The PDK used here is ASAP7 with modified .lib files: the timing, capacitance and power values were changed, while the .lef, .gds and wire RC files are unchanged. All results below are for the modified .lib, and differ from what the original PDK gives.

--- src/rtl/l1_cache_pkg.sv ---
// Shared types and geometry helpers for the L1 data cache.
// States: IDLE (wait for CPU) | LOOKUP (tag compare) | FILL (block fetch from L2) | WTHRU (store to L2).
package l1_cache_pkg;

  typedef enum logic [1:0] {
    IDLE   = 2'd0,
    LOOKUP = 2'd1,
    FILL   = 2'd2,
    WTHRU  = 2'd3
  } state_e;

  function automatic int LINES(input int cache_size, input int block_size);
    return cache_size / block_size;
  endfunction

  function automatic int OFFSET(input int block_size);
    return $clog2(block_size);
  endfunction

  // A single-line cache still gets a 1-bit index so port widths never collapse to zero
  function automatic int INDEX(input int cache_size, input int block_size);
    return (LINES(cache_size, block_size) > 1) ? $clog2(LINES(cache_size, block_size)) : 1;
  endfunction

  function automatic int TAG(input int addr_width, input int cache_size, input int block_size);
    return addr_width - OFFSET(block_size) - INDEX(cache_size, block_size);
  endfunction

  function automatic int WORDS_PER_BLOCK(input int data_width, input int block_size);
    return (block_size * 8) / data_width;
  endfunction

endpackage

--- src/rtl/l1_tag_data_array.sv ---
// Tag/valid/data storage for the direct-mapped L1: combinational line read,
// single-word write and whole-block fill. Only valid bits are reset.
module l1_tag_data_array #(
  parameter int DATA_WIDTH = 32,
  parameter int N_LINES    = 4,
  parameter int IDX_W      = 2,
  parameter int TAG_W      = 4,
  parameter int N_WORDS    = 8,
  parameter int WSEL_W     = $clog2(N_WORDS)
) (
  input  logic                          clk,
  input  logic                          rst_n,
  input  logic [IDX_W-1:0]              rd_idx_i,
  output logic [TAG_W-1:0]              rd_tag_o,
  output logic                          rd_valid_o,
  output logic [N_WORDS*DATA_WIDTH-1:0] rd_line_o,
  input  logic                          wr_en_i,
  input  logic [IDX_W-1:0]              wr_idx_i,
  input  logic [WSEL_W-1:0]             wr_word_i,
  input  logic [DATA_WIDTH-1:0]         wr_data_i,
  input  logic                          fill_en_i,
  input  logic [IDX_W-1:0]              fill_idx_i,
  input  logic [TAG_W-1:0]              fill_tag_i,
  input  logic [N_WORDS*DATA_WIDTH-1:0] fill_block_i
);

  logic [TAG_W-1:0]              tag_q   [N_LINES];
  logic [N_WORDS*DATA_WIDTH-1:0] data_q  [N_LINES];
  logic [N_LINES-1:0]            valid_q;

  always_ff @(posedge clk or negedge rst_n) begin
    if (!rst_n) begin
      valid_q <= '0;
    end else if (fill_en_i) begin
      valid_q[fill_idx_i] <= 1'b1;
    end
  end

  // A fill replaces the line outright; there is never dirty data to write back
  always_ff @(posedge clk) begin
    if (fill_en_i) begin
      tag_q[fill_idx_i]  <= fill_tag_i;
      data_q[fill_idx_i] <= fill_block_i;
    end else if (wr_en_i) begin
      data_q[wr_idx_i][wr_word_i*DATA_WIDTH +: DATA_WIDTH] <= wr_data_i;
    end
  end

  assign rd_tag_o   = tag_q[rd_idx_i];
  assign rd_valid_o = valid_q[rd_idx_i];
  assign rd_line_o  = data_q[rd_idx_i];

endmodule

--- src/rtl/l1_dcache.sv ---
// Direct-mapped, write-through, no-write-allocate L1 data cache with one outstanding request.
// Optional macro L1_PERF_CNT_EN adds saturating hit_count/miss_count outputs.
module l1_dcache
  import l1_cache_pkg::*;
#(
  parameter int DATA_WIDTH = 32,
  parameter int ADDR_WIDTH = 11,
  parameter int CACHE_SIZE = 128,
  parameter int BLOCK_SIZE = 32
) (
  input  logic                    clk,
  input  logic                    rst_n,
  input  logic [ADDR_WIDTH-1:0]   cpu_addr,
  input  logic [DATA_WIDTH-1:0]   cpu_wdata,
  input  logic                    cpu_read,
  input  logic                    cpu_write,
  output logic [DATA_WIDTH-1:0]   cpu_rdata,
  output logic                    cpu_ready,
  output logic                    cpu_hit,
  output logic [ADDR_WIDTH-1:0]   l2_addr,
  output logic [DATA_WIDTH-1:0]   l2_wdata,
  output logic                    l2_read,
  output logic                    l2_write,
  input  logic [BLOCK_SIZE*8-1:0] l2_block_in,
  input  logic                    l2_block_valid,
  input  logic                    l2_ready
`ifdef L1_PERF_CNT_EN
  ,
  output logic [15:0]             hit_count,
  output logic [15:0]             miss_count
`endif
);

  localparam int N_LINES = LINES(CACHE_SIZE, BLOCK_SIZE);
  localparam int OFF_W   = OFFSET(BLOCK_SIZE);
  localparam int IDX_W   = INDEX(CACHE_SIZE, BLOCK_SIZE);
  localparam int TAG_W   = TAG(ADDR_WIDTH, CACHE_SIZE, BLOCK_SIZE);
  localparam int N_WORDS = WORDS_PER_BLOCK(DATA_WIDTH, BLOCK_SIZE);
  localparam int WSEL_W  = $clog2(N_WORDS);

  state_e                  state_q;
  logic [ADDR_WIDTH-1:0]   req_addr_q;
  logic [DATA_WIDTH-1:0]   req_wdata_q;
  logic                    req_write_q;
  logic                    hit_q;

  logic [TAG_W-1:0]              req_tag;
  logic [IDX_W-1:0]              req_idx;
  logic [WSEL_W-1:0]             req_wsel;
  logic [TAG_W-1:0]              rd_tag;
  logic                          rd_valid;
  logic [N_WORDS*DATA_WIDTH-1:0] rd_line;
  logic                          hit;
  logic                          wr_en;
  logic                          fill_en;
  logic [DATA_WIDTH-1:0]         hit_word;
  logic [DATA_WIDTH-1:0]         fill_word;
  logic                          unused_byte_sel;

  // Byte offset within a word plays no part in lookup or L2 traffic
  assign unused_byte_sel = ^cpu_addr[1:0];

  assign req_tag   = req_addr_q[ADDR_WIDTH-1 -: TAG_W];
  assign req_idx   = req_addr_q[OFF_W +: IDX_W];
  assign req_wsel  = req_addr_q[2 +: WSEL_W];
  assign hit       = rd_valid && (rd_tag == req_tag);
  assign wr_en     = (state_q == LOOKUP) && req_write_q && hit;
  assign fill_en   = (state_q == FILL) && l2_block_valid && l2_ready;
  assign hit_word  = rd_line[req_wsel*DATA_WIDTH +: DATA_WIDTH];
  assign fill_word = l2_block_in[req_wsel*DATA_WIDTH +: DATA_WIDTH];

  l1_tag_data_array #(
    .DATA_WIDTH (DATA_WIDTH),
    .N_LINES    (N_LINES),
    .IDX_W      (IDX_W),
    .TAG_W      (TAG_W),
    .N_WORDS    (N_WORDS),
    .WSEL_W     (WSEL_W)
  ) u_array (
    .clk          (clk),
    .rst_n        (rst_n),
    .rd_idx_i     (req_idx),
    .rd_tag_o     (rd_tag),
    .rd_valid_o   (rd_valid),
    .rd_line_o    (rd_line),
    .wr_en_i      (wr_en),
    .wr_idx_i     (req_idx),
    .wr_word_i    (req_wsel),
    .wr_data_i    (req_wdata_q),
    .fill_en_i    (fill_en),
    .fill_idx_i   (req_idx),
    .fill_tag_i   (req_tag),
    .fill_block_i (l2_block_in)
  );

  always_ff @(posedge clk or negedge rst_n) begin
    if (!rst_n) begin
      state_q     <= IDLE;
      req_addr_q  <= '0;
      req_wdata_q <= '0;
      req_write_q <= 1'b0;
      hit_q       <= 1'b0;
      cpu_rdata   <= '0;
      cpu_ready   <= 1'b0;
      cpu_hit     <= 1'b0;
      l2_addr     <= '0;
      l2_wdata    <= '0;
      l2_read     <= 1'b0;
      l2_write    <= 1'b0;
    end else begin
      cpu_ready <= 1'b0;
      cpu_hit   <= 1'b0;
      case (state_q)
        IDLE: begin
          if (cpu_read || cpu_write) begin
            req_addr_q  <= {cpu_addr[ADDR_WIDTH-1:2], 2'b00};
            req_wdata_q <= cpu_wdata;
            req_write_q <= cpu_write;
            state_q     <= LOOKUP;
          end
        end
        LOOKUP: begin
          if (req_write_q) begin
            l2_addr  <= req_addr_q;
            l2_wdata <= req_wdata_q;
            l2_write <= 1'b1;
            hit_q    <= hit;
            state_q  <= WTHRU;
          end else if (hit) begin
            cpu_rdata <= hit_word;
            cpu_ready <= 1'b1;
            cpu_hit   <= 1'b1;
            state_q   <= IDLE;
          end else begin
            l2_addr <= {req_addr_q[ADDR_WIDTH-1:OFF_W], {OFF_W{1'b0}}};
            l2_read <= 1'b1;
            state_q <= FILL;
          end
        end
        FILL: begin
          if (l2_block_valid && l2_ready) begin
            cpu_rdata <= fill_word;
            cpu_ready <= 1'b1;
            l2_read   <= 1'b0;
            state_q   <= IDLE;
          end
        end
        WTHRU: begin
          if (l2_ready) begin
            l2_write  <= 1'b0;
            cpu_ready <= 1'b1;
            cpu_hit   <= hit_q;
            state_q   <= IDLE;
          end
        end
        default: state_q <= IDLE;
      endcase
    end
  end

`ifdef L1_PERF_CNT_EN
  always_ff @(posedge clk or negedge rst_n) begin
    if (!rst_n) begin
      hit_count  <= '0;
      miss_count <= '0;
    end else if (cpu_ready) begin
      if (cpu_hit) begin
        if (hit_count != 16'hFFFF) hit_count <= hit_count + 16'd1;
      end else begin
        if (miss_count != 16'hFFFF) miss_count <= miss_count + 16'd1;
      end
    end
  end
`endif

endmodule
--- config.mk ---
export PLATFORM = asap7
export DESIGN_NAME = l1_dcache
export DESIGN_NICKNAME = d
export VERILOG_FILES = /design/src/rtl/l1_cache_pkg.sv /design/src/rtl/l1_tag_data_array.sv /design/src/rtl/l1_dcache.sv
export SDC_FILE = /design/constraint.sdc
export NUM_CORES = 1
export LEC_CHECK = 0
export BC_NLDM_LIB_FILES = /design/modified/asap7sc7p5t_AO_RVT_FF_nldm_211120.lib /design/modified/asap7sc7p5t_INVBUF_RVT_FF_nldm_220122.lib /design/modified/asap7sc7p5t_OA_RVT_FF_nldm_211120.lib /design/modified/asap7sc7p5t_SIMPLE_RVT_FF_nldm_211120.lib /design/modified/asap7sc7p5t_SEQ_RVT_FF_nldm_220123.lib
export BUFFER_PORTS_ARGS = -buffer_cell BUFx2_ASAP7_75t_R
export CORE_UTILIZATION = 50
export CORNER = BC
export DETAILED_ROUTE_END_ITERATION = 10
export GPL_TIMING_DRIVEN = 0
export PLACE_DENSITY = 0.73
export REMOVE_ABC_BUFFERS = 1
export SLEW_MARGIN = 25
export SYNTH_ARGS = -nofsm -noshare
export SYNTH_HDL_FRONTEND = slang
export SYNTH_SLANG_ARGS = --single-unit
--- constraint.sdc ---
# times in ps, capacitances in fF
create_clock -name clk -period 490 [get_ports clk]
set_input_delay 24.5 -clock clk [delete_from_list [all_inputs] [get_ports clk]]
set_output_delay 24.5 -clock clk [all_outputs]
set_load 0.5 [all_outputs]
--- asap7_excerpts/config.mk ---
# From asap7/config.mk (excerpt)
# The design's config.mk overrides what is set with ?=.
export DONT_USE_CELLS          = *x1p*_ASAP7* *xp*_ASAP7*
export DONT_USE_CELLS          += SDF* ICG*
export IO_PLACER_H             ?= M4
export IO_PLACER_V             ?= M5
export PLACE_DENSITY ?= 0.60
export MIN_ROUTING_LAYER       ?= M2
export MIN_CLK_ROUTING_LAYER   ?= M4
export MAX_ROUTING_LAYER       ?= M7
--- asap7_excerpts/tech.lef ---
# From asap7/lef/asap7_tech_1x_201209.lef (excerpt)
LAYER M1
  TYPE ROUTING ;
  DIRECTION VERTICAL ;
  PITCH 0.036 ;
  WIDTH 0.018 ;
END M1
LAYER M2
  TYPE ROUTING ;
  DIRECTION HORIZONTAL ;
  WIDTH 0.018 ;
  PITCH 0.045 0.036 ;
END M2
LAYER M3
  TYPE ROUTING ;
  DIRECTION VERTICAL ;
  PITCH 0.036 ;
  WIDTH 0.018 ;
END M3
LAYER M4
  TYPE ROUTING ;
  DIRECTION HORIZONTAL ;
  PITCH 0.048 ;
  WIDTH 0.024 ;
END M4
LAYER M5
  TYPE ROUTING ;
  DIRECTION VERTICAL ;
  PITCH 0.048 ;
  WIDTH 0.024 ;
END M5
LAYER M6
  TYPE ROUTING ;
  DIRECTION HORIZONTAL ;
  PITCH 0.064 ;
  WIDTH 0.032 ;
END M6
LAYER M7
  TYPE ROUTING ;
  DIRECTION VERTICAL ;
  PITCH 0.064 ;
  WIDTH 0.032 ;
  TYPE ROUTING ;
  DIRECTION VERTICAL ;
END M7
# From asap7/lef/asap7sc7p5t_28_R_1x_220121a.lef (excerpt)
SITE asap7sc7p5t
  CLASS CORE ;
  SIZE 0.054 BY 0.270 ;
END asap7sc7p5t
--- asap7_excerpts/setRC.tcl ---
# From asap7/setRC.tcl (excerpt)
# Resistance in kohm and capacitance in fF, per um of wire. Final timing uses extracted values instead.
set_layer_rc -layer M2 -resistance 4.62311E-02 -capacitance 1.84542E-01
set_layer_rc -layer M3 -resistance 3.63251E-02 -capacitance 1.53955E-01
set_layer_rc -layer M4 -resistance 2.03083E-02 -capacitance 1.89434E-01
set_layer_rc -layer M5 -resistance 1.93005E-02 -capacitance 1.71593E-01
set_layer_rc -layer M6 -resistance 1.18619E-02 -capacitance 1.76146E-01
set_layer_rc -layer M7 -resistance 1.25311E-02 -capacitance 1.47030E-01
set_wire_rc -signal -resistance 3.23151E-02 -capacitance 1.73323E-01
set_wire_rc -clock -resistance 5.13971E-02 -capacitance 1.44549E-01
--- asap7_excerpts/modified/cells.lib ---
/* modified .lib (not the original values) */
/* Excerpt of the modified library that the flow read. It holds, for a selection of cell families,
   the type with the most instances after synthesis of the first run. Some cells of the worst setup
   path after layout of the first run are included. Delay tables are given for some arcs of that
   path, cut to the rows and columns near its slews and loads. Where several tables fit an arc's
   edges, the slowest sets its delay; tables that set no delay on this path are left out. Further
   tables are examples, with their first few index points only. Units and nominal conditions, the
   same in each file, are given once. Other cells, attributes and tables are omitted. */
/* /design/modified/asap7sc7p5t_AO_RVT_FF_nldm_211120.lib (modified) */
library (asap7sc7p5t_AO_RVT_FF_nldm_211120) {
  delay_model : table_lookup;
  capacitive_load_unit (1,ff);
  leakage_power_unit : "1pW";
  time_unit : "1ps";
  voltage_unit : "1V";
  nom_voltage : 0.77;
  lu_table_template (delay_template_7x7_x1) {
    variable_1 : input_net_transition;
    variable_2 : total_output_net_capacitance;
  }
  power_lut_template (power_template_7x7_x1) {
    variable_1 : input_transition_time;
    variable_2 : total_output_net_capacitance;
  }
  cell (AOI221x1_ASAP7_75t_R) {
    area : 0.20412;
    leakage_power () {
      value : 65.486;
    }
    pin (Y) {
      direction : output;
      function : "(!A1 * !B1 * !C) + (!A1 * !B2 * !C) + (!A2 * !B1 * !C) + (!A2 * !B2 * !C)";
      timing () {
        related_pin : "A2";
        timing_sense : negative_unate;
        timing_type : combinational;
        when : "(A1 * !B1 * !B2 * !C)";
        cell_fall (delay_template_7x7_x1) {
          index_1 ("20, 40");
          index_2 ("0.72, 1.44");
          values ( \
            "22.5015, 27.2426", \
            "27.1541, 32.361" \
          );
        }
      }
      internal_power () {
        related_pin : "C";
        when : "(!A1 * !A2 * !B1 * !B2)";
        rise_power (power_template_7x7_x1) {
          index_1 ("5, 10, 20");
          index_2 ("0.72, 1.44");
          values ( \
            "0.361711, 0.366118", \
            "0.352873, 0.357431", \
            "0.351782, 0.355145" \
          );
        }
      }
    }
    pin (A1) {
      direction : input;
      capacitance : 1.02445;
      rise_capacitance : 1.00653;
      fall_capacitance : 1.02445;
    }
    pin (A2) {
      direction : input;
      capacitance : 0.976194;
      rise_capacitance : 0.965715;
      fall_capacitance : 0.976194;
    }
    pin (B1) {
      direction : input;
      capacitance : 1.02696;
      rise_capacitance : 1.01059;
      fall_capacitance : 1.02696;
    }
    pin (B2) {
      direction : input;
      capacitance : 0.984058;
      rise_capacitance : 0.974345;
      fall_capacitance : 0.984058;
    }
    pin (C) {
      direction : input;
      capacitance : 1.00101;
      rise_capacitance : 1.00101;
      fall_capacitance : 0.999774;
    }
  }
}
/* /design/modified/asap7sc7p5t_INVBUF_RVT_FF_nldm_220122.lib (modified) */
library (asap7sc7p5t_INVBUF_RVT_FF_nldm_211120) {
  lu_table_template (delay_template_7x7_x1) {
    variable_1 : input_net_transition;
    variable_2 : total_output_net_capacitance;
  }
  cell (BUFx24_ASAP7_75t_R) {
    area : 0.4374;
    pin (Y) {
      direction : output;
      function : "A";
      timing () {
        related_pin : "A";
        timing_sense : positive_unate;
        timing_type : combinational;
        cell_fall (delay_template_7x7_x1) {
          index_1 ("40, 80, 160");
          index_2 ("23.04, 46.08, 92.16");
          values ( \
            "34.1272, 38.5491, 46.3634", \
            "43.4717, 48.0618, 56.0966", \
            "56.6403, 61.5091, 69.7543" \
          );
        }
      }
    }
    pin (A) {
      direction : input;
      capacitance : 3.41563;
      rise_capacitance : 3.41563;
      fall_capacitance : 3.41129;
    }
  }
  cell (BUFx2_ASAP7_75t_R) {
    area : 0.0729;
    leakage_power () {
      value : 89.588;
    }
    pin (Y) {
      direction : output;
      function : "A";
    }
    pin (A) {
      direction : input;
      capacitance : 0.755925;
      rise_capacitance : 0.755925;
      fall_capacitance : 0.755485;
    }
  }
  cell (CKINVDCx16_ASAP7_75t_R) {
    area : 0.4374;
    pin (Y) {
      direction : output;
      function : "!A";
      timing () {
        related_pin : "A";
        timing_sense : negative_unate;
        timing_type : combinational;
        cell_fall (delay_template_7x7_x1) {
          index_1 ("10, 20");
          index_2 ("46.08, 92.16");
          values ( \
            "16.9404, 26.8906", \
            "20.8087, 30.9968" \
          );
        }
      }
    }
    pin (A) {
      direction : input;
      capacitance : 13.6209;
      rise_capacitance : 13.6209;
      fall_capacitance : 13.6202;
    }
  }
  cell (INVx1_ASAP7_75t_R) {
    area : 0.04374;
    leakage_power () {
      value : 27.3976;
    }
    pin (Y) {
      direction : output;
      function : "!A";
    }
    pin (A) {
      direction : input;
      capacitance : 0.881994;
      rise_capacitance : 0.881945;
      fall_capacitance : 0.881994;
    }
  }
}
/* /design/modified/asap7sc7p5t_OA_RVT_FF_nldm_211120.lib (modified) */
library (asap7sc7p5t_OA_RVT_FF_nldm_211120) {
  lu_table_template (delay_template_7x7_x1) {
    variable_1 : input_net_transition;
    variable_2 : total_output_net_capacitance;
  }
  cell (OA211x2_ASAP7_75t_R) {
    area : 0.11664;
    leakage_power () {
      value : 108.771;
    }
    pin (Y) {
      direction : output;
      function : "(A1 * B * C) + (A2 * B * C)";
      timing () {
        related_pin : "C";
        timing_sense : positive_unate;
        timing_type : combinational;
        when : "(A1 * A2 * B)";
        cell_fall (delay_template_7x7_x1) {
          index_1 ("20, 40, 80");
          index_2 ("1.44, 2.88");
          values ( \
            "44.7318, 48.8235", \
            "54.6644, 58.7588", \
            "71.547, 75.9034" \
          );
        }
      }
    }
    pin (A1) {
      direction : input;
      capacitance : 0.692692;
      rise_capacitance : 0.686898;
      fall_capacitance : 0.692692;
    }
    pin (A2) {
      direction : input;
      capacitance : 0.730136;
      rise_capacitance : 0.729686;
      fall_capacitance : 0.730136;
    }
    pin (B) {
      direction : input;
      capacitance : 0.559382;
      rise_capacitance : 0.559382;
      fall_capacitance : 0.550772;
    }
    pin (C) {
      direction : input;
      capacitance : 0.572494;
      rise_capacitance : 0.572494;
      fall_capacitance : 0.562102;
    }
  }
}
/* /design/modified/asap7sc7p5t_SIMPLE_RVT_FF_nldm_211120.lib (modified) */
library (asap7sc7p5t_SIMPLE_RVT_FF_nldm_250407) {
  lu_table_template (delay_template_7x7) {
    variable_1 : input_net_transition;
    variable_2 : total_output_net_capacitance;
  }
  power_lut_template (power_template_7x7) {
    variable_1 : input_transition_time;
    variable_2 : total_output_net_capacitance;
  }
  cell (AND2x2_ASAP7_75t_R) {
    area : 0.08748;
    cell_leakage_power : 50.2642;
    leakage_power () {
      value : 50.2642;
    }
    pin (Y) {
      direction : output;
      function : "(A * B)";
      timing () {
        related_pin : "A";
        timing_sense : positive_unate;
        timing_type : combinational;
        cell_rise (delay_template_7x7) {
          index_1 ("5, 10");
          index_2 ("1.44, 2.88");
          values ( \
            "20.8169, 24.3814", \
            "22.2064, 25.7675" \
          );
        }
      }
    }
    pin (A) {
      direction : input;
      capacitance : 0.565527;
      rise_capacitance : 0.565527;
      fall_capacitance : 0.554236;
    }
    pin (B) {
      direction : input;
      capacitance : 0.577011;
      rise_capacitance : 0.576139;
      fall_capacitance : 0.577011;
    }
  }
  cell (NAND2x1_ASAP7_75t_R) {
    area : 0.08748;
    cell_leakage_power : 77.4042;
    leakage_power () {
      value : 77.4042;
    }
    pin (Y) {
      direction : output;
      function : "(!A) + (!B)";
      timing () {
        related_pin : "A";
        timing_sense : negative_unate;
        timing_type : combinational;
        cell_rise (delay_template_7x7) {
          index_1 ("5, 10");
          index_2 ("0.72, 1.44, 2.88");
          values ( \
            "10.0039, 12.5868, 17.6076", \
            "12.1182, 14.7166, 19.7716" \
          );
        }
      }
    }
    pin (A) {
      direction : input;
      capacitance : 1.33794;
      rise_capacitance : 1.33794;
      fall_capacitance : 1.29618;
    }
    pin (B) {
      direction : input;
      capacitance : 1.33988;
      rise_capacitance : 1.33789;
      fall_capacitance : 1.33988;
    }
  }
  cell (NOR2x1_ASAP7_75t_R) {
    area : 0.08748;
    cell_leakage_power : 43.1205;
    leakage_power () {
      value : 43.1205;
    }
    pin (Y) {
      direction : output;
      function : "(!A * !B)";
      internal_power () {
        related_pin : "B";
        rise_power (power_template_7x7) {
          index_1 ("5, 10");
          index_2 ("0.72, 1.44, 2.88");
          values ( \
            "0.833371, 0.85263, 0.86812", \
            "0.811958, 0.82793, 0.848978" \
          );
        }
      }
    }
    pin (A) {
      direction : input;
      capacitance : 1.41627;
      rise_capacitance : 1.36858;
      fall_capacitance : 1.41627;
    }
    pin (B) {
      direction : input;
      capacitance : 1.43545;
      rise_capacitance : 1.43545;
      fall_capacitance : 1.4329;
    }
  }
  cell (NOR2x2_ASAP7_75t_R) {
    area : 0.1458;
    pin (Y) {
      direction : output;
      function : "(!A * !B)";
      timing () {
        related_pin : "B";
        timing_sense : negative_unate;
        timing_type : combinational;
        cell_rise (delay_template_7x7) {
          index_1 ("5, 10, 20");
          index_2 ("2.88, 5.76, 11.52, 23.04");
          values ( \
            "7.90812, 11.6399, 18.9671, 33.5083", \
            "9.38792, 13.136, 20.4876, 35.0574", \
            "11.7973, 16.2092, 23.5984, 38.1953" \
          );
        }
      }
    }
    pin (A) {
      direction : input;
      capacitance : 2.7408;
      rise_capacitance : 2.65041;
      fall_capacitance : 2.7408;
    }
    pin (B) {
      direction : input;
      capacitance : 2.89455;
      rise_capacitance : 2.89455;
      fall_capacitance : 2.88907;
    }
  }
  cell (OR2x2_ASAP7_75t_R) {
    area : 0.08748;
    cell_leakage_power : 74.7593;
    leakage_power () {
      value : 74.7593;
    }
    pin (Y) {
      direction : output;
      function : "(A) + (B)";
    }
    pin (A) {
      direction : input;
      capacitance : 0.775061;
      rise_capacitance : 0.75804;
      fall_capacitance : 0.775061;
    }
    pin (B) {
      direction : input;
      capacitance : 0.772257;
      rise_capacitance : 0.772257;
      fall_capacitance : 0.771486;
    }
  }
  cell (OR5x2_ASAP7_75t_R) {
    area : 0.13122;
    pin (Y) {
      direction : output;
      function : "(A) + (B) + (C) + (D) + (E)";
      timing () {
        related_pin : "A";
        timing_sense : positive_unate;
        timing_type : combinational;
        cell_fall (delay_template_7x7) {
          index_1 ("5, 10, 20");
          index_2 ("2.88, 5.76, 11.52");
          values ( \
            "56.8053, 65.9146, 80.6087", \
            "58.4422, 67.5589, 82.2532", \
            "62.3026, 71.4152, 86.1041" \
          );
        }
      }
    }
    pin (A) {
      direction : input;
      capacitance : 0.765805;
      rise_capacitance : 0.765805;
      fall_capacitance : 0.763779;
    }
    pin (B) {
      direction : input;
      capacitance : 0.705433;
      rise_capacitance : 0.690088;
      fall_capacitance : 0.705433;
    }
    pin (C) {
      direction : input;
      capacitance : 0.702748;
      rise_capacitance : 0.68647;
      fall_capacitance : 0.702748;
    }
    pin (D) {
      direction : input;
      capacitance : 0.70258;
      rise_capacitance : 0.685291;
      fall_capacitance : 0.70258;
    }
    pin (E) {
      direction : input;
      capacitance : 0.759244;
      rise_capacitance : 0.740961;
      fall_capacitance : 0.759244;
    }
  }
  cell (TIEHIx1_ASAP7_75t_R) {
    area : 0.04374;
    cell_leakage_power : 0.544853;
    leakage_power () {
      value : 0.544853;
    }
    pin (H) {
      direction : output;
      function : "1";
    }
  }
}
/* /design/modified/asap7sc7p5t_SEQ_RVT_FF_nldm_220123.lib (modified) */
library (asap7sc7p5t_SEQ_RVT_FF_nldm_220123) {
  lu_table_template (delay_template_7x7) {
    variable_1 : input_net_transition;
    variable_2 : total_output_net_capacitance;
  }
  power_lut_template (passive_power_template_7x1) {
    variable_1 : input_transition_time;
  }
  cell (DFFASRHQNx1_ASAP7_75t_R) {
    area : 0.37908;
    pin (QN) {
      direction : output;
      function : "IQN";
      timing () {
        related_pin : "CLK";
        timing_sense : non_unate;
        timing_type : rising_edge;
        cell_rise (delay_template_7x7) {
          index_1 ("20, 40, 80");
          index_2 ("2.88, 5.76, 11.52");
          values ( \
            "47.0032, 56.0047, 71.3439", \
            "50.6565, 59.6574, 74.9904", \
            "55.4428, 64.4381, 79.7794" \
          );
        }
      }
    }
    pin (CLK) {
      direction : input;
      capacitance : 0.49812;
      rise_capacitance : 0.49812;
      fall_capacitance : 0.497928;
    }
    pin (D) {
      direction : input;
      capacitance : 0.617195;
      rise_capacitance : 0.617195;
      fall_capacitance : 0.614306;
    }
    pin (RESETN) {
      direction : input;
      capacitance : 0.79488;
      rise_capacitance : 0.79488;
      fall_capacitance : 0.7923;
    }
    pin (SETN) {
      direction : input;
      capacitance : 1.15282;
      rise_capacitance : 1.15049;
      fall_capacitance : 1.15282;
    }
    ff (IQN,IQNN) {
      clear : "!SETN";
      clocked_on : "CLK";
      next_state : "!D";
      preset : "!RESETN";
    }
  }
  cell (DFFHQNx1_ASAP7_75t_R) {
    area : 0.2916;
    leakage_power () {
      value : 111.517;
    }
    pin (QN) {
      direction : output;
      function : "IQN";
    }
    pin (CLK) {
      direction : input;
      capacitance : 0.51679;
      rise_capacitance : 0.512275;
      fall_capacitance : 0.51679;
      internal_power () {
        when : "(!D * !QN)";
        fall_power (passive_power_template_7x1) {
          index_1 ("5, 10, 20");
          values ( \
            "0.963518, 0.955741, 0.948819" \
          );
        }
      }
    }
    pin (D) {
      direction : input;
      capacitance : 0.615136;
      rise_capacitance : 0.615136;
      fall_capacitance : 0.613063;
    }
    ff (IQN,IQNN) {
      clocked_on : "CLK";
      next_state : "!D";
    }
  }
}
Results with the modified .lib:
; Word level (Yosys, flattened, before mapping)
; Memories as Yosys holds them, arrays and structs flattened.
; Cells that the tools add are included.
[word_totals]
ff_bits = 128
mem_bits_rw = 1040
input_bits = 305
output_inout_bits = 79
wordCells = 600
memories = 2
[classes]
n_addsub = 1
n_lt_le_gt_ge = 2
n_eq_ne = 12
shifts = 4
mux = 291
bitwise_logic = 257
reduce_logical = 18
[mem_list]
columns = memory, depth, word_bits, rd, rd_clocked_by_memory_dff, wr, line_no
row1 = u_array.data_q, 4, 256, 1, 0, 1, l1_tag_data_array.sv:28  ; logic [N_WORDS*DATA_WIDTH-1:0] data_q [N_LINES];
row2 = u_array.tag_q, 4, 4, 1, 0, 1, l1_tag_data_array.sv:27  ; logic [TAG_W-1:0] tag_q [N_LINES];
[op_table]
columns = cell, n
row1 = variable part select 256 x 9 -> 32 bit, 2
row2 = two-way mux 1 bit, 272
row3 = two-way mux 256 bit, 1
row4 = bitwise OR 1 bit, 256
row5 = variable shift 32 x 34 -> 256 bit (first input constant), 1
row6 = variable part select 32 x 34 -> 256 bit, 1
row7 = two-way mux 32 bit, 3
row8 = one-hot mux 32 bit (2 select lines), 1
row9 = negation 8 -> 34 bit, 1
row10 = two-way mux 11 bit, 2
row11 = != test 2 bit (second input constant), 7
row12 = two-way mux 2 bit, 5
row13 = one-hot mux 2 bit (4 select lines), 1
row14 = AND reduction 4 bit, 2
row15 = logical AND 1 bit, 7
row16 = one-hot mux 1 bit (2 select lines), 3
row17 = AND reduction 2 bit, 3
row18 = AND reduction 3 bit, 2
row19 = == test 2 bit (second input constant), 2
row20 = == test 4 bit, 1
row21 = bitwise OR 4 bit, 1
row22 = nonzero test 2 bit, 2
row23 = < comparator 2 x 3 -> 1 bit (second input constant), 1
row24 = one-hot mux 1 bit (3 select lines), 1
row25 = 7 further kinds, 7

; Depth between registers and ports, before layout
; Gate-level depths: netlist of the first run.
[depth]
depth_word = 8
mapped_depth = 13
ltp_nobuf = 7

; Hierarchy
; A second synthesis of the first run with hierarchy kept.
[unflattened]
cells_unflattened = 7283
area_unflattened_um2 = 904.047
[modules_own_cells]
columns = module, instances, cells_per_inst, area_each_um2, seq_area_each_um2
row1 = l1_tag_data_array, 1, 5824, 738.025, 304.780
row2 = l1_dcache, 1, 1459, 166.022, 46.248

; Worst setup path before layout of the first run
; OpenSTA, ideal clock, no wires.
[synth_path]
kind = register to register
startpoint = register req_addr_q[6]
endpoint = memory u_array.data_q[1][160] (netlist bit)
setup_time_ps = 10.9
arrival_ps = 415.0
required_ps = 479.1
path_slack_ps = 64.1
path_stages_with_launch = 12
n_path_buf = 4
synth_period_minus_slack_ps = 425.9
path_cell_list = DFFASRHQNx1 -> BUFx3 -> NAND2x1 -> OA211x2 -> OA21x2 -> OR5x1 -> BUFx3 -> BUFx6f -> OR5x2 -> NOR2x2 -> BUFx6f -> AOI221x1
[synth_between]
elab_chain_cells = 8
word_cells_on_any_way = 11
classes_between = 1 x eq/ne / 6 x mux / 1 x bitwise / 2 x reduce/logical / 1 x memory
[synth_lines]
columns = element, line_no
row1 = from (decl), l1_dcache.sv:42  ; logic [ADDR_WIDTH-1:0] req_addr_q;
row2 = from (signal assigned), l1_dcache.sv:116  ; req_addr_q <= {cpu_addr[ADDR_WIDTH-1:2], 2'b00};
row3 = memory read (4 x 4 bit) / binary-select mux 1 bit (select 2 bit) (equally long branches), -
row4 = == test 4 bit / two-way mux 1 bit (equally long branches), "l1_dcache.sv:66, l1_tag_data_array.sv:50"
row5 = logical AND 1 bit, l1_dcache.sv:66  ; assign hit = rd_valid && (rd_tag == req_tag);
row6 = logical AND 1 bit, l1_dcache.sv:67  ; assign wr_en = (state_q == LOOKUP) && req_write_q && hit;
row7 = two-way mux 1 bit, l1_tag_data_array.sv:44  ; end else if (wr_en_i) begin
row8 = two-way mux 1 bit, l1_tag_data_array.sv:41  ; if (fill_en_i) begin
row9 = two-way mux 256 bit (implied by the code), l1_tag_data_array.sv:45  ; data_q[wr_idx_i][wr_word_i*DATA_WIDTH +: DATA_WIDTH] <= wr_data_i;
row10 = two-way mux 1 bit (no source line) / bitwise OR 1 bit (equally long branches), -
row11 = to (decl), l1_tag_data_array.sv:28
; Parallel ways exist; a longest one is shown, timed or not. The select of a mux whose other input is x is not followed.

; Final worst setup path of the first run
[layout_path]
startpoint = register req_addr_q[5]
endpoint = memory u_array.data_q[0][249] (netlist bit)
; Same word-level chain as after synthesis.

; The excerpt's cells in the synthesized netlist of the first run
[synth_cells_by_type]
columns = lib_cell, n, area_um2
row1 = DFFHQNx1, 1040, 303.264
row2 = NOR2x1, 839, 73.396
row3 = AOI221x1, 808, 164.929
row4 = BUFx2, 641, 46.729
row5 = INVx1, 559, 24.451
row6 = NAND2x1, 525, 45.927
row7 = OA211x2, 434, 50.622
row8 = DFFASRHQNx1, 126, 47.764
row9 = AND2x2, 124, 10.848
row10 = OR2x2, 83, 7.261
row11 = NOR2x2, 6, 0.875
row12 = OR5x2, 1, 0.131
row13 = TIEHIx1, 1, 0.044
row14 = other types (25), 1455, 163.063
row15 = all cells, 6642, 939.302

; Cell delays on the worst setup path of the routed design of the first run
; Extracted parasitics: loads include the wires, and delays are computed at the effective capacitance, not at the whole load.
[layout_path_start]
kind = register to register
launch_clock_arrival_ps = 95.6
[layout_path_arcs]
columns = lib_cell, arc, edges, input_wire_delay_ps, input_transition_ps, fanout, load_fF, arc_delay_ps, t_out_ps
row1 = DFFASRHQNx1, CLK->QN, rise->rise, 0.0, 21.7, 2, 3.94, 50.3, 145.9
row2 = BUFx6f, A->Y, rise->rise, 1.0, 32.5, 9, 12.63, 22.0, 168.8
row3 = BUFx12f, A->Y, rise->rise, 6.0, 26.8, 5, 8.00, 18.3, 193.1
row4 = BUFx6f, A->Y, rise->rise, 2.7, 13.1, 12, 16.02, 19.3, 215.0
row5 = BUFx12f, A->Y, rise->rise, 3.5, 25.5, 2, 4.50, 17.5, 236.0
row6 = BUFx12f, A->Y, rise->rise, 0.6, 7.6, 1, 14.69, 14.4, 251.1
row7 = CKINVDCx16, A->Y, rise->fall, 4.3, 19.5, 64, 81.66, 12.9, 268.2
row8 = BUFx24, A->Y, fall->fall, 10.7, 58.1, 7, 11.98, 35.3, 314.2
row9 = OA211x2, C->Y, fall->fall, 6.1, 22.4, 2, 2.08, 47.7, 368.0
row10 = OA21x2, A1->Y, fall->fall, 0.2, 18.1, 1, 0.86, 26.4, 394.6
row11 = OR5x2, E->Y, fall->fall, 0.1, 10.1, 1, 1.82, 64.5, 459.1
row12 = BUFx6f, A->Y, fall->fall, 0.1, 23.4, 7, 15.68, 22.5, 481.8
row13 = BUFx6f, A->Y, fall->fall, 5.1, 25.8, 1, 2.28, 18.7, 505.5
row14 = BUFx6f, A->Y, fall->fall, 0.3, 6.5, 2, 3.72, 13.6, 519.5
row15 = OR5x2, A->Y, fall->fall, 0.3, 7.2, 2, 3.38, 58.9, 578.7
row16 = BUFx6f, A->Y, fall->fall, 0.6, 35.6, 5, 15.42, 27.0, 606.3
row17 = BUFx12f, A->Y, fall->fall, 1.7, 21.0, 3, 8.75, 19.1, 627.2
row18 = NOR2x2, B->Y, fall->rise, 1.1, 9.9, 5, 11.31, 18.8, 647.0
row19 = BUFx6f, A->Y, rise->rise, 2.3, 63.2, 7, 12.70, 25.3, 674.7
row20 = AOI221x1, A2->Y, rise->fall, 8.1, 32.4, 1, 0.66, 25.0, 707.7
[layout_path_end]
arrival_ps = 707.8
required_ps = 565.4
path_slack_ps = -142.4

Results with the modified .lib:
==> results of run 1 <==
## area by class of cell
cell class	instances	area (um2)	share of cell area (%)
Clock buffer	81	25.4	2.12
Clock inverter	9	0.933	0.0780
Inverter	561	25.4	2.13
Multi-Input combinational cell	4261	524	43.8
Sequential cell	1166	351	29.3
Tap cell	401	11.7	0.977
Tie cell	128	5.60	0.468
Timing Repair Buffer	2472	253	21.1
## worst min path at each step
stage	slack [ps]	cells after the start	to	startpoint
3_3_place_gp	38	1	u_array.valid_q[0]	u_array.valid_q[0]
5_1_grt	2	6	u_array.data_q[0][233]	l2_block_in[233]
6_report	8	6	u_array.data_q[0][233]	l2_block_in[233]
4_1_cts	0.2	6	u_array.data_q[2][2]	l2_block_in[2]
3_5_place_dp	36	1	l2_wdata[24]	rst_n
2_1_floorplan	9	0	cpu_hit	rst_n
## cell families (layout without fill, tap and decap cells)
family                 Yosys count  in the layout  synth area share [%]
buffers and inverters         1267           3123                  8.26
AOI/OAI and AO/OA             2407           2407                  37.3
and+or+nand+nor               1800           1854                  17.1
other                            2            128               0.00931
DFF                           1166           1166                  37.4
## timing repair
action                                  4_1_cts  5_1_grt
resized for setup                           321      206
setup buffers                               227      198
endpoints found under the setup margin     1080     1078
hold buffers                               1253        0
cloned                                       83       33
pin swaps                                   133       89
hold endpoints to repair                   1115        0
## state kept, by name, summed over array words and instances (netlist names)
register,cells
cpu_hit,1
cpu_rdata,32
cpu_ready,1
hit_q,1
l2_addr,9
l2_read,1
l2_wdata,32
l2_write,1
req_addr_q,9
req_wdata_q,32
req_write_q,1
state_q,2
u_array.data_q,1024
u_array.tag_q,16
u_array.valid_q,4
## power breakdown
part	total, mW	internal (mW)	leakage, nW	switching, mW
combinational	14.3	8.07	573	6.26
sequential	10.7	8.86	119	1.81
clock	4.25	2.88	26.8	1.37
## per-stage QoR
stage / power [mW] / setup WS [ps] / TNS [ps] / util [%]
floorplan: 20.4 / -7025 / -6498260 / -
global placement: 21.7 / -10025 / -9708440 / 49.8
detailed placement: 22.8 / -534 / -490235 / 53.2
CTS: 28.1 / -163 / -147108 / 62.1
global route: 29.5 / -148 / -131394 / 63.9
finish: 29.2 / -142 / -123881 / 63.9
## synth_stat cells, types with 6 or more instances
cell and n:
INVx1 559, OAI22x1 211, OA211x2 434, AOI21x1 239
NOR2x2 6, OA21x2 272, OR4x1 70, DFFHQNx1 1040
AO211x2 6, AO221x1 94, AND2x2 124, DFFASRHQNx1 126
AOI221x1 808, BUFx6f 10, NAND2x1 525, NOR2x1 839
BUFx2 641, OR5x1 24, OR2x2 83, AND3x1 86
OAI21x1 81, OR3x1 27, AO21x1 242, BUFx3 55
AO32x1 16
## metal layers
| layer | wire length [um] | vias up |
|---|---|---|
| M7 | 184 | - |
| M6 | 268 | 69 |
| M5 | 2840 | 202 |
| M4 | 7560 | 2137 |
| M3 | 17000 | 10600 |
| M2 | 9980 | 45700 |
| M1 | - | 27900 |
## worst reg2reg max path, delay by kind of cell, from the launching register on
kind / cells / stage delay (ps)
compound gates: 3 / 113
buf+inv: 13 / 305
flops: 1 / 50
simple gates: 3 / 144
==> out/summary.txt, run 1 <==
RePlAce Congestion -> 0.586
Seq cells post-synth -> 1166
Number of global-route vias before repair -> 72500
Commonest non-fill, non-tap cell in the layout -> BUFx2
Clk root buf -> BUFx16f
Area share of the largest cell type after synthesis -> 32.3%
Crit path capture type -> flop
M4 usage -> 9.95%
Num rows -> 160
Startpoint types -> flop
Drt drc -> 0
All-Layer GR Usage -> 19.9%
Final WL -> 37900 um
Seq/Total Area, Yosys -> 37.4%
Cell area after placement -> 996 um2
Vias -> 86600
GRT M3 Usage -> 38.4%
Most area-consuming cells after synthesis -> DFFHQNx1 32%, AOI221x1 18%, NOR2x1 7.8%
Largest delay share family, worst path -> buffers and inverters
Final worst slack -> -142 ps
Worst IR Drop VDD -> 9.90 mV
RSZ-0062 raised after global routing -> yes
Post-Synthesis Cells -> 6642
Finished Layout Cells -> 9079
Final Cell Area -> 1200 um2
First-pass DRT Iterations -> 6
CTS buffer count -> 49
Setup violators final -> 1072
Largest net degree at the start of global routing -> 75
PD cells -> 24400 nW/um2
Worst reg2reg startpoint -> req_addr_q[5]
Nets@finish -> 8944
Leakage -> 719 nW
Number of fill cells in the layout -> 7820
Top cell type by total area after synthesis -> DFFHQNx1
Antenna cells -> 0
Clock sinks -> 1166
Status -> finished, violations left
Chip Width -> 45.3 um
Worst path most repeated cell -> BUFx6f
Slowest CP cell -> OR5x2
CTS max path bufs -> 3
Port-buffer cells -> 379
WP depth -> 19
DR WL/cell -> 4.17 um
Crit path from -> req_addr_q[5]
Max-cap violations -> 0
Worst-case reg-to-reg path depth -> 19
Worst Path Max Fanout -> 64
Worst EP arrival -> 708 ps
Final ANT Viol Nets -> 0
Post-synth cell types -> 38
Die H -> 45.3 um
Post-Syn Area per Cell -> 0.141 um2
Total Die Area -> 2060 um2
Fmax -> 1580 MHz
Tmin final -> 632 ps
Worst reg2reg endpoint -> u_array.data_q[0][249]
Global routing's busiest layer -> M2
Final Cycle Share -> 129%
Iter 0 DRT Violations -> 2019
Final count of hold timing violations -> 0
Worst EP required -> 565 ps
Core area -> 1870 um2
Placed insts -> 7170
CP Class -> reg -> reg
First-pass GRT wire length -> 48900 um
Slew @ Worst Pin -> 256 ps
Clock latency on the worst-skew pair -> 96 ps
Yosys warning count -> 1
Violated checks -> setup timing
Synth Flop Type -> DFFHQNx1
Slew Limit Fails -> 0
Hold Crit Class -> in -> reg
Layout cell share with drive strength beyond 1 -> 42.0%
Max_slew headroom -> 20.0%
WP buf/inv -> 13
Total grt overflow -> 0
Area of the mapped netlist -> 939 um2
Io pins -> 384
M2 usage -> 41.9%
Most frequent cells in the layout -> 1644 x BUFx2, 1040 x DFFHQNx1, 814 x NOR2x1, 808 x AOI221x1, 554 x INVx1
H-tree Lvls -> 2
R2R setup slack -> -142 ps
Clock slew at reported path FFs -> 22 ps
DP Wirelength -> 21500 um
Critical Path, Cell by Cell -> BUFx6f -> BUFx12f -> BUFx6f -> BUFx12f -> BUFx12f -> CKINVDCx16 -> BUFx24 -> OA211x2 -> OA21x2 -> OR5x2 -> BUFx6f -> BUFx6f -> BUFx6f -> OR5x2 -> BUFx6f -> BUFx12f -> NOR2x2 -> BUFx6f -> AOI221x1
Post-synth ARST share -> 10.8%
Vias per cell -> 9.53
Area grow syn2layout -> 27.4%
Max incr delay on CP -> 64 ps
CP endpoint -> u_array.data_q[0][249]
TritonCTS clock tree -> built
WHS -> 8.44 ps
Initial Util -> 50.2%
Final setup skew -> 18.7 ps
(Power assumes the default switching activity.)
==> run 2: changes to the inputs <==
CORE_UTILIZATION = 62   (was 50)
PLACE_DENSITY = 0.87   (was 0.73)
Results with the modified .lib:
==> run 2 against run 1 <==
  * The flow still finishes with violations (setup timing)
  * Clock-buffer cell count shrank 2
  * Register-to-register slack gained 27 ps
  * Hold slack lost 4.9 ps
==> out/summary.txt, run 2 (synthesis gave the netlist of run 1 again) <==
Psw -> 10.6 mW (+12%)
Hold Crit Class -> in -> reg
CTS max path bufs -> 3 (unchanged)
Leakage -> 702 nW (-2.5%)
Total grt overflow -> 0 (unchanged)
Clock latency on the worst-skew pair -> 109 ps (+13 ps)
Largest delay share family, worst path -> buffers and inverters
Worst EP arrival -> 689 ps (-18 ps)
Switch share -> 35.7% (+3.4 points)
Placed insts -> 7118 (-0.73%)
Slew @ Worst Pin -> 252 ps (-3.45 ps)
DP Wirelength -> 20500 um (-4.5%)
Worst IR Drop VDD -> 11.0 mV (+11%)
Number of global-route vias before repair -> 79000 (+9.0%)
First-pass GRT wire length -> 52600 um (+7.5%)
Max-cap violations -> 0 (unchanged)
Critical Path, Cell by Cell -> BUFx10 -> BUFx12f -> BUFx12f -> BUFx12f -> INVx13 -> BUFx24 -> OA211x2 -> OA21x2 -> OR5x2 -> BUFx10 -> BUFx12f -> OR5x2 -> BUFx6f -> AO21x2 -> BUFx4f -> AOI221x1
Iter 0 DRT Violations -> 4656 (+130%)
Slowest CP cell -> OR5x2
Vias -> 101000 (+17%)
Antenna cells -> 0 (unchanged)
M4 usage -> 16.1% (+6.1 points)
Setup violators final -> 1073 (+0.093%)
Final ANT Viol Nets -> 0 (unchanged)
Slew Limit Fails -> 0 (unchanged)
Nets@finish -> 9081 (+1.5%)
Commonest non-fill, non-tap cell in the layout -> BUFx2
CP Class -> reg -> reg
RePlAce Congestion -> 0.612 (+4.5%)
CTS buffer count -> 48 (-2.0%)
Int Power -> 19.1 mW (-3.3%)
Global routing's busiest layer -> M3
Final setup skew -> 15.1 ps (-3.59 ps)
Fmax -> 1650 MHz (+4.5%)
Crit path capture type -> flop
First-pass DRT Iterations -> 7 (+1)
Num rows -> 143 (-11%)
Worst path most repeated cell -> BUFx12f
Clk root buf -> BUFx8
WP buf/inv -> 10 (-3)
Io pins -> 384 (unchanged)
Vias per cell -> 11.1 (+16%)
Layout cell share with drive strength beyond 1 -> 42.8% (+0.86 points)
Chip Width -> 40.9 um (-9.7%)
Number of flip-flops in the largest register -> 1024 (unchanged)
Core area -> 1500 um2 (-20%)
Initial Util -> 62.6% (+12 points)
GRT M3 Usage -> 49.8% (+11 points)
Final WL -> 47700 um (+26%)
Reg with most FFs -> u_array.data_q
Number of fill cells in the layout -> 3802 (-51%)
Die H -> 40.9 um (-9.7%)
Clock slew at reported path FFs -> 27 ps (+4 ps)
Most frequent cells in the layout -> 1782 x BUFx2, 1040 x DFFHQNx1, 815 x NOR2x1, 808 x AOI221x1, 555 x INVx1
Area grow syn2layout -> 27.2%
RSZ-0062 raised after global routing -> yes
PD cells -> 24900 nW/um2 (+2.0%)
Final Cycle Share -> 124% (-5.5 points)
Finished Layout Cells -> 9172 (+1.0%)
Max_slew headroom -> 21.1% (+1.1 points)
Total Die Area -> 1670 um2 (-19%)
Port-buffer cells -> 379 (unchanged)
H-tree Lvls -> 2 (unchanged)
Final count of hold timing violations -> 0 (unchanged)
Fraction of power consumed by sequential logic -> 36.6% (about the same)
Final worst slack -> -115 ps (+27.0 ps)
Final Power -> 29.8 mW (+1.8%)
Largest net degree at the start of global routing -> 77 (+2.7%)
Clock sinks -> 1166 (unchanged)
Startpoint types -> flop
TritonCTS clock tree -> built
Max incr delay on CP -> 69 ps (+5 ps)
Worst EP required -> 574 ps (+9 ps)
Comb power frac -> 51.8% (+2.8 points)
Violated checks -> setup timing
Status -> finished, violations left
Clock power frac -> 11.6% (-2.9 points)
Worst Path Max Fanout -> 10 (-84%)
M2 usage -> 48.3% (+6.4 points)
Final Core Density -> 79.6% (+16 points)
Drt drc -> 0 (unchanged)
All-Layer GR Usage -> 26.3% (+6.4 points)
DR WL/cell -> 5.20 um (+25%)
Tmin final -> 605 ps (-27.0 ps)
-- run 2: changes by cell type in the layout (fill, tap and decap cells not counted), sizes merged --
cell,delta
AND2,+8
BUF,+123
CKINVDC,-3
INV,+5
NOR2,+2
OR3,+1
-- run 2: cell type report --
| type | count | area (um2) | share of cell area (%) |
|---|---|---|---|
| inverter | 561 | 25.0 | 2.09 |
| tie | 128 | 5.60 | 0.469 |
| multi-input combinational | 4272 | 525 | 44.0 |
| sequential | 1166 | 351 | 29.4 |
| clock buffer | 79 | 19.0 | 1.59 |
| timing repair buffer | 2597 | 257 | 21.5 |
| timing repair inverter | 2 | 0.233 | 0.0195 |
| clock inverter | 9 | 0.700 | 0.0586 |
| tap | 358 | 10.4 | 0.874 |
-- run 2: timing repair --
item,4_1_cts,5_1_grt
hold endpoints to repair,1161,0
gates cloned,65,58
setup buffers,178,255
gates resized for setup,206,210
hold buffers,1386,0
endpoints found under the setup margin,1082,1074
pin swaps,90,95
-- run 2: worst reg2reg max path, stage by stage, from the launching register on --
cell	delay (ps)
DFFASRHQNx1	51
BUFx10	27
BUFx12f	24
BUFx12f	24
BUFx12f	22
INVx13	13
BUFx24	21
OA211x2	51
OA21x2	27
OR5x2	69
BUFx10	26
BUFx12f	28
OR5x2	60
BUFx6f	22
AO21x2	49
BUFx4f	38
AOI221x1	37
-- run 2: routing by layer --
layer	routed length [um]	share of wire (%)
M2	8890	19
M3	19000	40
M4	10800	23
M5	7900	17
M6	966	2.0
M7	190	0.40
-- run 2: final timing paths --
path	end	start	depth (start not counted)	slack, ps
min in group asynchronous	req_addr_q[8]	rst_n	7	16
hold / removal	u_array.data_q[3][221]	l2_block_in[221]	7	4
setup / recovery	u_array.data_q[3][239]	req_addr_q[5]	16	-115
setup reg to reg	u_array.data_q[3][239]	req_addr_q[5]	16	-115
hold reg to reg	u_array.valid_q[1]	u_array.valid_q[1]	1	39
max in group asynchronous	cpu_rdata[20]	rst_n	8	340
-- run 2: metrics by stage --
stage	hold slack [ps]	cell area, um2	TNS, ps	setup slack, ps
floorplan	8.78	892	-6498260	-7025
global placement	37.8	930	-9219880	-9591
detailed placement	35.7	992	-395282	-435
CTS	0.163	1150	-82179	-95.5
global route	0.961	1190	-86868	-107
finish	3.53	1190	-94136	-115
-- run 2: power groups by stage --
stage | clock network, mW | logic (mW) | registers, mW
floorplan | 0 | 9.22 | 11.2
detailed placement | 0 | 11.6 | 11.1
finish | 3.44 | 15.4 | 10.9
global placement | 0 | 10.3 | 11.3
CTS | 3.31 | 12.9 | 10.9
global route | 3.42 | 15.2 | 10.9
